$ cat config.mk
export PLATFORM = ihp-sg13g2
export DESIGN_NAME = logic_unit_pipe_flat
export DESIGN_NICKNAME = d
export VERILOG_FILES = /design/src/rtl/logic_unit_pkg.sv /design/src/rtl/logic_unit_pipe_if.sv /design/src/rtl/logic_unit_popcnt.sv /design/src/rtl/logic_unit_pipe.sv /design/src/flat_wrapper.sv
export SDC_FILE = /design/constraint.sdc
export NUM_CORES = 1
export LEC_CHECK = 0
export BUFFER_PORTS_ARGS = -buffer_cell sg13g2_buf_2
export CORE_MARGIN = 20
export CORE_UTILIZATION = 48
export CTS_CLUSTER_SIZE = 8
export DETAILED_ROUTE_END_ITERATION = 8
export PLACE_DENSITY = 0.77
export SKIP_CTS_REPAIR_TIMING = 1
export SYNTH_ARGS = -nofsm -noshare
export SYNTH_HDL_FRONTEND = slang
export SYNTH_SLANG_ARGS = --single-unit
$ cat constraint.sdc
create_clock -name clk -period 1.1 [get_ports clk]
set_clock_uncertainty 0.1 [all_clocks]
set_input_delay 0.055 -clock clk [delete_from_list [all_inputs] [get_ports clk]]
set_output_delay 0.055 -clock clk [all_outputs]
set_load 0.01 [all_outputs]
$ cat src/rtl/logic_unit_pkg.sv
// rtl/logic_unit_pkg.sv - opcodes, FSM states and helpers shared by the logic unit lane
package logic_unit_pkg;

    localparam logic [2:0] OP_OR          = 3'b000;
    localparam logic [2:0] OP_AND         = 3'b001;
    localparam logic [2:0] OP_XOR         = 3'b010;
    localparam logic [2:0] OP_NOR         = 3'b011;
    localparam logic [2:0] OP_NAND        = 3'b100;
    localparam logic [2:0] OP_ANDN        = 3'b101;
    localparam logic [2:0] OP_PASSA       = 3'b110;
    localparam logic [2:0] OP_POPCNT_NOTA = 3'b111;

    typedef enum logic {
        ST_IDLE  = 1'b0,
        ST_COUNT = 1'b1
    } state_t;

    function automatic int clog2(input int value);
        int r;
        r = 0;
        while ((1 << r) < value) r = r + 1;
        return r;
    endfunction

endpackage

$ cat src/rtl/logic_unit_pipe_if.sv
// rtl/logic_unit_pipe_if.sv - operand/result handshake bundle for logic_unit_pipe
interface logic_unit_pipe_if #(
    parameter int WIDTH = 8
);
    logic             in_valid;
    logic             in_ready;
    logic [WIDTH-1:0] a;
    logic [WIDTH-1:0] b;
    logic [2:0]       op;
    logic             out_valid;
    logic             out_ready;
    logic [WIDTH-1:0] y;
    logic             zero;
    logic             parity;

    modport master (
        output in_valid, a, b, op, out_ready,
        input  in_ready, out_valid, y, zero, parity
    );

    modport slave (
        input  in_valid, a, b, op, out_ready,
        output in_ready, out_valid, y, zero, parity
    );
endinterface

$ cat src/rtl/logic_unit_popcnt.sv
// rtl/logic_unit_popcnt.sv - iterative CHUNK-bits-per-cycle population counter (used under LOGIC_UNIT_POPCNT_EN)
module logic_unit_popcnt
    import logic_unit_pkg::*;
#(
    parameter int WIDTH = 8,
    parameter int CHUNK = 4,
    localparam int CW   = clog2(WIDTH + 1)
) (
    input  logic             clk,
    input  logic             rst,
    input  logic             i_start,
    input  logic             i_active,
    input  logic [WIDTH-1:0] i_a,
    output logic             o_done,
    output logic [CW-1:0]    o_count
);
    localparam int STEPS = WIDTH / CHUNK;
    localparam int SW    = clog2(STEPS + 1);

    logic [WIDTH-1:0] r_shift;
    logic [CW-1:0]    r_acc;
    logic [SW-1:0]    r_step;
    logic [CW-1:0]    w_chunk_sum;

    always_comb begin
        w_chunk_sum = '0;
        for (int i = 0; i < CHUNK; i++) begin
            w_chunk_sum = w_chunk_sum + CW'(r_shift[i]);
        end
    end

    // The final chunk is folded in combinationally so the result lands on the last COUNT edge.
    assign o_done  = i_active && (r_step == SW'(STEPS - 1));
    assign o_count = r_acc + w_chunk_sum;

    always_ff @(posedge clk) begin
        if (rst) begin
            r_shift <= '0;
            r_acc   <= '0;
            r_step  <= '0;
        end else if (i_start) begin
            r_shift <= i_a;
            r_acc   <= '0;
            r_step  <= '0;
        end else if (i_active) begin
            r_acc   <= o_count;
            r_shift <= r_shift >> CHUNK;
            r_step  <= r_step + SW'(1);
        end
    end
endmodule

$ cat src/rtl/logic_unit_pipe.sv
// rtl/logic_unit_pipe.sv - registered WIDTH-bit logic lane with handshake; LOGIC_UNIT_POPCNT_EN adds popcount on op 111
module logic_unit_pipe
    import logic_unit_pkg::*;
#(
    parameter int WIDTH = 8,
    parameter int CHUNK = 4
) (
    input  logic               clk,
    input  logic               rst,
    logic_unit_pipe_if.slave   bus
);
    logic [WIDTH-1:0] r_y;
    logic             r_zero;
    logic             r_parity;
    logic             r_out_valid;

    logic             w_idle;
    logic             w_in_ready;
    logic             w_accept;
    logic             w_load;
    logic [WIDTH-1:0] w_result;
    logic [WIDTH-1:0] w_next_y;

    always_comb begin
        w_result = '0;
        case (bus.op)
            OP_OR:          w_result = bus.a | bus.b;
            OP_AND:         w_result = bus.a & bus.b;
            OP_XOR:         w_result = bus.a ^ bus.b;
            OP_NOR:         w_result = ~(bus.a | bus.b);
            OP_NAND:        w_result = ~(bus.a & bus.b);
            OP_ANDN:        w_result = bus.a & ~bus.b;
            OP_PASSA:       w_result = bus.a;
`ifdef LOGIC_UNIT_POPCNT_EN
            OP_POPCNT_NOTA: w_result = '0;
`else
            OP_POPCNT_NOTA: w_result = ~bus.a;
`endif
            default:        w_result = '0;
        endcase
    end

    assign w_in_ready = w_idle && (!r_out_valid || bus.out_ready);
    assign w_accept   = bus.in_valid && w_in_ready;

`ifdef LOGIC_UNIT_POPCNT_EN
    localparam int CW = clog2(WIDTH + 1);

    state_t        r_state;
    logic          w_start;
    logic          w_pc_done;
    logic [CW-1:0] w_pc_count;

    assign w_idle  = (r_state == ST_IDLE);
    assign w_start = w_accept && (bus.op == OP_POPCNT_NOTA);

    logic_unit_popcnt #(
        .WIDTH (WIDTH),
        .CHUNK (CHUNK)
    ) u_popcnt (
        .clk      (clk),
        .rst      (rst),
        .i_start  (w_start),
        .i_active (r_state == ST_COUNT),
        .i_a      (bus.a),
        .o_done   (w_pc_done),
        .o_count  (w_pc_count)
    );

    always_ff @(posedge clk) begin
        if (rst) begin
            r_state <= ST_IDLE;
        end else if (w_start) begin
            r_state <= ST_COUNT;
        end else if (w_pc_done) begin
            r_state <= ST_IDLE;
        end
    end

    assign w_load   = (w_accept && !w_start) || w_pc_done;
    assign w_next_y = w_pc_done ? WIDTH'(w_pc_count) : w_result;
`else
    assign w_idle   = 1'b1;
    assign w_load   = w_accept;
    assign w_next_y = w_result;
`endif

    // A load always wins over a drain, so accept-while-draining keeps out_valid high with no bubble.
    always_ff @(posedge clk) begin
        if (rst) begin
            r_y         <= '0;
            r_zero      <= 1'b0;
            r_parity    <= 1'b0;
            r_out_valid <= 1'b0;
        end else if (w_load) begin
            r_y         <= w_next_y;
            r_zero      <= ~|w_next_y;
            r_parity    <= ^w_next_y;
            r_out_valid <= 1'b1;
        end else if (r_out_valid && bus.out_ready) begin
            r_out_valid <= 1'b0;
        end
    end

    assign bus.in_ready  = w_in_ready;
    assign bus.out_valid = r_out_valid;
    assign bus.y         = r_y;
    assign bus.zero      = r_zero;
    assign bus.parity    = r_parity;
endmodule
$ cat src/flat_wrapper.sv
// flat-port wrapper written by rule: the top's interface ports become plain ports
module logic_unit_pipe_flat import logic_unit_pkg::*;
#(
    parameter int WIDTH = 8,
    parameter int CHUNK = 4
)
  (clk, rst, bus_in_valid, bus_a, bus_b, bus_op, bus_out_ready, bus_in_ready, bus_out_valid, bus_y, bus_zero, bus_parity);
  logic_unit_pipe_if #(.WIDTH(WIDTH)) bus_i ();
  input  logic clk;
  input  logic rst;
  input wire logic [$bits(bus_i.in_valid)-1:0] bus_in_valid;
  input wire logic [$bits(bus_i.a)-1:0] bus_a;
  input wire logic [$bits(bus_i.b)-1:0] bus_b;
  input wire logic [$bits(bus_i.op)-1:0] bus_op;
  input wire logic [$bits(bus_i.out_ready)-1:0] bus_out_ready;
  output wire logic [$bits(bus_i.in_ready)-1:0] bus_in_ready;
  output wire logic [$bits(bus_i.out_valid)-1:0] bus_out_valid;
  output wire logic [$bits(bus_i.y)-1:0] bus_y;
  output wire logic [$bits(bus_i.zero)-1:0] bus_zero;
  output wire logic [$bits(bus_i.parity)-1:0] bus_parity;
  assign bus_i.in_valid = bus_in_valid;
  assign bus_i.a = bus_a;
  assign bus_i.b = bus_b;
  assign bus_i.op = bus_op;
  assign bus_i.out_ready = bus_out_ready;
  assign bus_in_ready = bus_i.in_ready;
  assign bus_out_valid = bus_i.out_valid;
  assign bus_y = bus_i.y;
  assign bus_zero = bus_i.zero;
  assign bus_parity = bus_i.parity;
  logic_unit_pipe #(.WIDTH(WIDTH), .CHUNK(CHUNK)) u_core (.clk(clk), .rst(rst), .bus(bus_i));
endmodule
==> impl_metrics.csv, run 1 <==
group,metric,value,unit
route,num_vias,1162,
global_route,first_global_vias,1145,
min_path,hold_class,"primary input to flip-flop",
sta,finalHoldViolCount,0,
worst_setup_path,start_kind,"primary input",
layout,final.fill_count,194,
place,gp_congestion,0.541,
sta,drv_fanout,0,
logic_synthesis,synthTopCellsByCount,"21 x xnor2_1, 17 x nand2_1, 17 x o21ai_1, 16 x nor2_1",
route,ant_nets,0,
clock_network,cts_tree,"built",
sta,setup_violations,0,
floorplanning,start_util,0.507,
sta,fin_crit_sh,0.960,
floorplanning,ios,35,
clock_network,clkLatencyLatePin,0.17,ns
global_route,grt-ovfl-total,0,
clock_network,cts_root_buffer,"buf_2",
route,drc,0,
floorplanning,core_area,3830,um^2
clock_network,cts_buffers,3,
floorplanning,dieArea,10700,um^2
clock_network,cts_max_level,1,
worst_setup_path,end_kind,"flip-flop",
logic_synthesis,synth_cells,145,
route,detail_route.wl_per_cell,20.4,um
worst_setup_path,critPathKind,"primary input to flip-flop",
logic_synthesis,synth_top_flop_cell,"dfrbpq_1",
logic_synthesis,ys_types,24,
logic_synthesis,yosysTopAreaCell,"dfrbpq_1",
logic_synthesis,avgSynthCellArea,13.4,um^2
logic_synthesis,netlist_area,1940,um^2
layout,finalNonFillerCells,214,
pwr,power_density,423,nW/um^2
floorplanning,n_tap_cell,0,
layout,layout-drive-gt1-share,0.238,
route,drt_iter0_drc,48,
logic_synthesis,synth_area_leaders,"dfrbpq_1 28%, xnor2_1 16%, o21ai_1 7.9%",
worst_setup_path,required,1.05,ns
logic_synthesis,ys_seq_area_frac,0.277,
outcome,run_status,"completed",
global_route,grt_max_degree,9,
sta,finalSetupTns,0,ns
clock_network,clk_pin_slew,0.07,ns
clock_network,clockBufferDepth,2,
route,drt_pass1_iterations,4,
layout,num_antenna_cells,0,
route,drt-vias-per-instance,5.43,
pwr,peakVddDrop,2980,uV
layout,nets,238,
worst_setup_path,crit_chain,"buf_16, buf_16, nor2b_2, a22oi_1, and3_2, or4_1, nor3_2, a22oi_1, nor2_1",
logic_synthesis,synth.top_cell.area_share,0.277,
run,max_cap_viol_count,0,
global_route,antenna_found_initial,0,
floorplanning,num_rows,16,
clock_network,cts_sinks,11,
place,dp_hpwl,3.49,mm
worst_setup_path,slowest_stage,"or4_1",
logic_synthesis,ys_ff_latch,11,
floorplanning,dieWidth,104,um
worst_setup_path,arrival,1.00,ns
sta,slew_viol_final,0,
global_route,grt.total_usage,0.0564,
floorplanning,die_y,104,um
sta,slew-limit-headroom,0.927,
logic_synthesis,ys_warn_count,1,
place,dp.cells,204,
layout,syn_to_final_growth,36.2,%
sta,tightestPinTransition,0.182,ns
worst_setup_path,cpPeakStageDelay,0.22,ns
route,wl,4.36,mm
worst_setup_path,r2r_slack,0.13,ns
logic_synthesis,synth_most_common_cell,"xnor2_1",
worst_setup_path,worst-path-max-fanout,8,
place,port_buffers,34,
global_route,grt_pass1_wl,6.98,mm
pwr,p_leak,92.8,nW
sta,fmax,0.947,GHz
sta,rsz0062_at_grt,"true",
sta,post-route-min-period,1.06,ns
[sequential cells by signal, summed over array words and instances (netlist names)]
signal / count
u_core.bus.y: 8
u_core.bus.parity: 1
u_core.bus.out_valid: 1
u_core.bus.zero: 1
[per-layer routing]
| layer | GRT usage | vias to the layer above | wire length, um |
|---|---|---|---|
| Metal1 | - | 624 | - |
| Metal2 | 0.149 | 497 | 2350 |
| Metal3 | 0.0841 | 41 | 1850 |
| Metal4 | 0.00183 | 0 | 158 |
| Metal5 | 0 | - | 0 |
[metrics by stage]
step           utilization  cell area [um^2]  hold WS, ns  total power, mW  setup slack (ns)
2_1_floorplan            -              2020       0.0583            0.822            0.0224
3_3_place_gp         0.620              2380       0.0927            0.923            -0.149
3_5_place_dp         0.620              2380       0.0928            0.941            -0.232
4_1_cts              0.629              2410      -0.0886             1.07           -0.0567
5_1_grt              0.691              2650        0.106             1.18           -0.0130
6_report             0.691              2650       0.0981             1.12            0.0436
[cells by family after synthesis]
| logic type | after synthesis | synth area share |
|---|---|---|
| other | 1 | 0.00374 |
| flip-flops | 11 | 0.277 |
| XOR/XNOR | 21 | 0.157 |
| buffers and inverters | 10 | 0.0775 |
| AND/OR/NAND/NOR | 66 | 0.308 |
| AO/OA/AOI/OAI | 36 | 0.176 |
[final cells by class]
cell class              instances  area, um^2  area share
inverters                       2        10.9     0.00411
repair buffers                 63         737       0.278
flip-flops and latches         11         539       0.204
clock inverters                 1        5.44     0.00206
multi-input cells             123        1250       0.472
clock buffers                   3        27.2      0.0103
tie cells                      11        79.8      0.0302
[report_power, final]
part	internal [mW]	total, mW	switching (mW)
logic	0.209	0.390	0.181
registers	0.577	0.587	0.00944
clock network	0.0573	0.143	0.0855
[final timing paths]
path,depth (start not counted),end,startpoint
worst min-delay path,4,u_core.bus.y[5]$_SDFFE_PP0P_,bus_in_valid
worst max-delay path,9,u_core.bus.zero$_SDFFE_PP0P_,bus_op[2]
worst min register to register,2,u_core.bus.y[5]$_SDFFE_PP0P_,u_core.bus.y[5]$_SDFFE_PP0P_
worst max register to register,3,u_core.bus.out_valid$_SDFFE_PP0P_,u_core.bus.out_valid$_SDFFE_PP0P_
[worst max-delay path: cells and delay by family]
family,cells,cell delay [ns]
buffers and inverters,2,0.13
AO/OA/AOI/OAI,2,0.17
AND/OR/NAND/NOR,5,0.65
[cell usage in the layout, fill, tap and decap left out, drive strengths merged]
cell / count
a21oi: 10
a22oi: 9
and2: 11
and3: 7
and4: 1
buf: 64
dfrbpq: 11
dlygate4sd3: 2
inv: 3
nand2: 17
nand2b: 1
nor2: 16
nor2b: 9
nor3: 2
o21ai: 17
or4: 2
tiehi: 11
xnor2: 21
Note: power is estimated with default switching activity, not from simulation.
==> run 2: changes to the inputs <==
--- a/config.mk
+++ b/config.mk
@@ -7,10 +7,9 @@
 export LEC_CHECK = 0
 export BUFFER_PORTS_ARGS = -buffer_cell sg13g2_buf_2
 export CORE_MARGIN = 20
-export CORE_UTILIZATION = 48
-export CTS_CLUSTER_SIZE = 8
+export CORE_UTILIZATION = 40
 export DETAILED_ROUTE_END_ITERATION = 8
-export PLACE_DENSITY = 0.77
+export PLACE_DENSITY = 0.66
 export SKIP_CTS_REPAIR_TIMING = 1
 export SYNTH_ARGS = -nofsm -noshare
 export SYNTH_HDL_FRONTEND = slang
==> run 2 against run 1 <==
- non-clock buffer count stayed put
- worst hold slack worse by 0.073 ns
- clock power hardly changed
- via count is 3.7% lower
- utilization is 12 points lower
- routed wire length is 3.9% lower
- register-to-register slack better by 0.04 ns
- sequential share of layout area is 1.1 points higher
- die area is 12% higher
- combinational power is 8.7% lower
- total power is 3.2% lower
- sequential power hardly changed
==> impl_metrics.csv, run 2 (synthesized netlist as in run 1, its figures left out) <==
group,metric,value,unit
worst_setup_path,reg2reg_depth,5,
pwr,power_frac_clock,0.130,
layout,final_cell_mix,"39 x buf_2, 21 x xnor2_1, 21 x buf_1",
floorplanning,dieArea,12000,um^2
layout,final_area,2510,um^2
clock_network,clkLatencyLatePin,0.17,ns
outcome,run_status,"completed",
worst_setup_path,cpPeakStageDelay,0.23,ns
min_path,hold_path_depth,3,
clock_network,cts_root_buffer,"buf_2",
sta,slew-limit-headroom,0.930,
global_route,grt.total_usage,0.0498,
layout,final_common_cell,"buf_2",
global_route,antenna_found_initial,0,
pwr,finalPower,1.08,mW
worst_setup_path,start_kind,"primary input",
clock_network,clk_pin_slew,0.07,ns
worst_setup_path,required,1.05,ns
pwr,p_leak,132,nW
clock_network,clockBufferDepth,2,
floorplanning,die_y,110,um
min_path,min_to,"u_core.bus.out_valid$_SDFFE_PP0P_",
sta,fin_crit_sh,0.944,
route,drc,0,
clock_network,cts_max_level,1,
global_route,first_global_vias,1129,
place,place_area,2370,um^2
route,drt_pass1_iterations,4,
layout,syn_to_final_growth,29.4,%
worst_setup_path,r2r_slack,0.17,ns
place,port_buffers,34,
global_route,grt-ovfl-total,0,
worst_setup_path,crit_chain,"buf_2, nor2b_2, a22oi_1, and3_2, or4_1, nor3_2, a22oi_1, nor2_1",
worst_setup_path,slowest_stage,"or4_1",
sta,slew_viol_final,0,
clock_network,cts_buffers,3,
min_path,min_from,"bus_out_ready",
worst_setup_path,worst-path-max-fanout,7,
route,drt-vias-per-instance,5.23,
min_path,hold_class,"primary input to flip-flop",
clock_network,cts_sinks,11,
sta,tightestPinTransition,0.175,ns
floorplanning,ios,35,
layout,layout-drive-gt1-share,0.229,
global_route,grt_pass1_wl,6.88,mm
place,gp_congestion,0.534,
place,dp_hpwl,3.48,mm
sta,setup_violations,0,
sta,timing.hold.ws,0.0247,ns
sta,post-route-min-period,1.04,ns
pwr,netSwitchingFraction,0.242,
clock_network,cts_tree,"built",
sta,drv_fanout,0,
route,detail_route.wl_per_cell,19.6,um
floorplanning,core_area,4440,um^2
run,max_cap_viol_count,0,
floorplanning,n_tap_cell,0,
pwr,power_density,431,nW/um^2
pwr,switching_power,262,uW
pwr,peakVddDrop,3110,uV
sta,finalHoldViolCount,0,
pwr,pwr-share-comb,0.328,
layout,largest_reg_flops,8,
route,drt_iter0_drc,71,
worst_setup_path,end_kind,"flip-flop",
global_route,grt_max_degree,9,
worst_setup_path,arrival,0.99,ns
sta,fmax,0.963,GHz
worst_setup_path,rr_startpoint,"u_core.bus.out_valid$_SDFFE_PP0P_",
pwr,pwr-share-seq,0.542,
worst_setup_path,path_common_cell,"a22oi_1",
layout,nets,238,
route,num_vias,1119,
layout,final.fill_count,272,
route,wl,4.19,mm
sta,rsz0062_at_grt,"false",
route,ant_nets,0,
floorplanning,dieWidth,110,um
floorplanning,num_rows,17,
worst_setup_path,critPathKind,"primary input to flip-flop",
layout,num_antenna_cells,0,
worst_setup_path,r2r_end,"u_core.bus.y[6]$_SDFFE_PP0P_",
pwr,p_int,822,uW
floorplanning,start_util,0.437,
-- run 2: critical path, delay by kind of cell --
kind                   cells  cell delay [ns]
AND/OR/NAND/NOR            5             0.69
AO/OA/AOI/OAI              2             0.15
buffers and inverters      1             0.09
-- run 2: metal layers --
layer | up-vias | share of wire | global-route usage | routed length [um]
Metal1 | 625 | - | - | -
Metal5 | - | 0 | 0 | 0
Metal4 | 0 | 0.035 | 0 | 148
Metal3 | 28 | 0.44 | 0.0753 | 1850
Metal2 | 466 | 0.52 | 0.131 | 2180
-- run 2: worst max-delay path by stage --
stage / start / depth (start not counted) / to / slack, ns
after global routing: bus_op[2] / 9 / u_core.bus.parity$_SDFFE_PP0P_ / 0.002
after global placement: bus_op[2] / 9 / u_core.bus.zero$_SDFFE_PP0P_ / -0.14
after floorplan: bus_op[1] / 8 / u_core.bus.parity$_SDFFE_PP0P_ / 0.02
after detailed placement: bus_op[1] / 9 / u_core.bus.parity$_SDFFE_PP0P_ / -0.17
after CTS: bus_op[2] / 9 / u_core.bus.zero$_SDFFE_PP0P_ / 0.01
final: bus_op[0] / 8 / u_core.bus.zero$_SDFFE_PP0P_ / 0.06
-- run 2: power by group through the flow --
stage / clock network [mW] / logic [mW] / registers [mW]
after floorplan: 0 / 0.220 / 0.603
after global placement: 0 / 0.328 / 0.596
after global routing: 0.164 / 0.397 / 0.588
final: 0.141 / 0.356 / 0.587
after CTS: 0.150 / 0.338 / 0.587
after detailed placement: 0 / 0.337 / 0.597
-- run 2: area by class of cell --
class,count,area [um^2],area share
clock buffer,3,27.2,0.0108
multi-input combinational,123,1250,0.496
tie,11,79.8,0.0317
clock inverter,1,5.44,0.00216
timing repair buffer,63,606,0.241
inverter,2,10.9,0.00433
sequential,11,539,0.214
-- run 2: stage by stage --
stage,TNS [ns],setup WS (ns),utilization,cells
3_5_place_dp,-0.323,-0.170,0.534,203
2_1_floorplan,0,0.0224,-,155
5_1_grt,0,0.00169,0.566,214
4_1_cts,0,0.0140,0.542,207
6_report,0,0.0620,0.566,214
3_3_place_gp,-0.277,-0.140,0.534,203
==> run 3: changes to the inputs <==
--- a/config.mk
+++ b/config.mk
@@ -9,7 +9,7 @@
 export CORE_MARGIN = 20
 export CORE_UTILIZATION = 40
 export DETAILED_ROUTE_END_ITERATION = 8
-export PLACE_DENSITY = 0.66
+export PLACE_DENSITY = 0.64
 export SKIP_CTS_REPAIR_TIMING = 1
 export SYNTH_ARGS = -nofsm -noshare
 export SYNTH_HDL_FRONTEND = slang
==> run 3 against run 2 <==
- total power is 0.21% lower
- die area stayed put
- combinational power hardly changed
- flip-flop and latch count stayed put
- clock power hardly changed
- sequential power hardly changed
- global-route usage is 0.30 points lower
==> impl_metrics.csv, run 3 (synthesized netlist as in run 1, its figures left out) <==
group,metric,value,unit
outcome,run_status,"completed",
worst_setup_path,required,1.05,ns
worst_setup_path,critPathKind,"primary input to flip-flop",
sta,fin_crit_sh,0.950,
clock_network,clkLatencyLatePin,0.16,ns
floorplanning,core_area,4440,um^2
min_path,hold_class,"primary input to flip-flop",
place,port_buffers,34,
pwr,p_leak,130,nW
pwr,power_density,432,nW/um^2
layout,largest_reg_flops,8,
clock_network,cts_max_level,1,
worst_setup_path,r2r_slack,0.13,ns
worst_setup_path,rr_startpoint,"u_core.bus.out_valid$_SDFFE_PP0P_",
layout,layout-drive-gt1-share,0.259,
place,gp_congestion,0.494,
route,drc,0,
global_route,first_global_vias,1138,
floorplanning,dieArea,12000,um^2
global_route,grt_max_degree,9,
layout,num_antenna_cells,0,
layout,finalNonFillerCells,212,
clock_network,cts_sinks,11,
sta,post-route-min-period,1.04,ns
sta,drv_fanout,0,
place,dp_hpwl,3.41,mm
global_route,antenna_found_initial,0,
worst_setup_path,reg2reg_depth,5,
run,max_cap_viol_count,0,
pwr,finalPower,1.08,mW
floorplanning,dieWidth,110,um
clock_network,clockBufferDepth,2,
layout,final.fill_count,279,
route,wl,4.09,mm
clock_network,cts_root_buffer,"buf_2",
route,drt-vias-per-instance,5.25,
sta,fmax,0.957,GHz
worst_setup_path,r2r_end,"u_core.bus.y[7]$_SDFFE_PP0P_",
floorplanning,die_y,110,um
sta,setup_violations,0,
floorplanning,n_tap_cell,0,
sta,slew-limit-headroom,0.935,
layout,final_common_cell,"buf_2",
clock_network,cts_tree,"built",
route,ant_nets,0,
layout,final_area,2500,um^2
route,metal3RoutedLength,1.69,mm
layout,nets,236,
route,drt_iter0_drc,67,
worst_setup_path,worst-path-max-fanout,7,
route,drt_pass1_iterations,5,
place,dp.cells,204,
clock_network,clk_pin_slew,0.07,ns
layout,syn_to_final_growth,28.8,%
global_route,grt.total_usage,0.0469,
route,detail_route.wl_per_cell,19.3,um
route,dr_wl_metal4,182,um
worst_setup_path,arrival,0.99,ns
pwr,peakVddDrop,2800,uV
global_route,grt-ovfl-total,0,
sta,finalHoldViolCount,0,
floorplanning,start_util,0.437,
layout,final_cell_mix,"40 x buf_2, 21 x xnor2_1, 17 x o21ai_1, 17 x nand2_1, 17 x buf_1",
global_route,grt_pass1_wl,6.52,mm
worst_setup_path,start_kind,"primary input",
route,drt-metal2-wl,2.21,mm
worst_setup_path,crit_end,"u_core.bus.zero$_SDFFE_PP0P_",
floorplanning,num_rows,17,
route,num_vias,1114,
sta,tightestPinTransition,0.164,ns
clock_network,cts_buffers,3,
sta,slew_viol_final,0,
worst_setup_path,crit_start,"bus_op[1]",
worst_setup_path,end_kind,"flip-flop",
floorplanning,ios,35,
place,place_area,2400,um^2
==> run 3: changes by cell type in the layout (fill, tap and decap cells not counted), sizes merged <==
cell	previous run	this run
buf	64	62
==> run 3: how the worst min path moves through the flow <==
stage,from,end,slack (ns),cells after the start
6_report,bus_out_ready,u_core.bus.out_valid$_SDFFE_PP0P_,0.05,3
5_1_grt,bus_out_ready,u_core.bus.out_valid$_SDFFE_PP0P_,0.06,3
4_1_cts,rst,u_core.bus.y[5]$_SDFFE_PP0P_,-0.09,2
3_5_place_dp,rst,u_core.bus.y[5]$_SDFFE_PP0P_,0.09,2
3_3_place_gp,rst,u_core.bus.y[0]$_SDFFE_PP0P_,0.09,2
2_1_floorplan,bus_in_valid,u_core.bus.out_valid$_SDFFE_PP0P_,0.06,2
==> run 3: layer usage <==
metal   share of wire  track usage  vias up
Metal4          0.045      0.00158        0
Metal2           0.54        0.125      464
Metal5              0            0        -
Metal3           0.41       0.0682       31
Metal1              -            -      619
==> run 3: cell type report <==
class                   instances  area (um^2)  share of cell area
repair buffers                 61          591               0.236
clock inverters                 1         5.44             0.00218
tie cells                      11         79.8              0.0319
multi-input cells             123         1250               0.499
inverters                       2         10.9             0.00435
clock buffers                   3         27.2              0.0109
flip-flops and latches         11          539               0.215
==> run 3: stage by stage <==
stage	setup TNS [ns]	util	setup WS, ns	hold slack [ns]
6_report	0	0.563	0.0555	0.0530
5_1_grt	-0.00242	0.563	-0.00242	0.0641
4_1_cts	-0.0104	0.547	-0.00599	-0.0875
3_5_place_dp	-0.379	0.540	-0.195	0.0920
3_3_place_gp	-0.298	0.540	-0.151	0.0918
2_1_floorplan	0	-	0.0224	0.0583
==> run 3: power by group <==
| group | internal, mW | switching [mW] | total [mW] |
|---|---|---|---|
| logic | 0.187 | 0.169 | 0.356 |
| clock network | 0.0572 | 0.0805 | 0.138 |
| registers | 0.578 | 0.0102 | 0.588 |
| total | 0.822 | 0.260 | 1.08 |
==> run 3: worst max-delay path: stages <==
cell	delay (ns)
buf_4	0.08
buf_8	0.09
nor2b_2	0.13
o21ai_1	0.10
and3_2	0.12
or4_1	0.22
nor3_2	0.07
a22oi_1	0.07
nor2_1	0.06
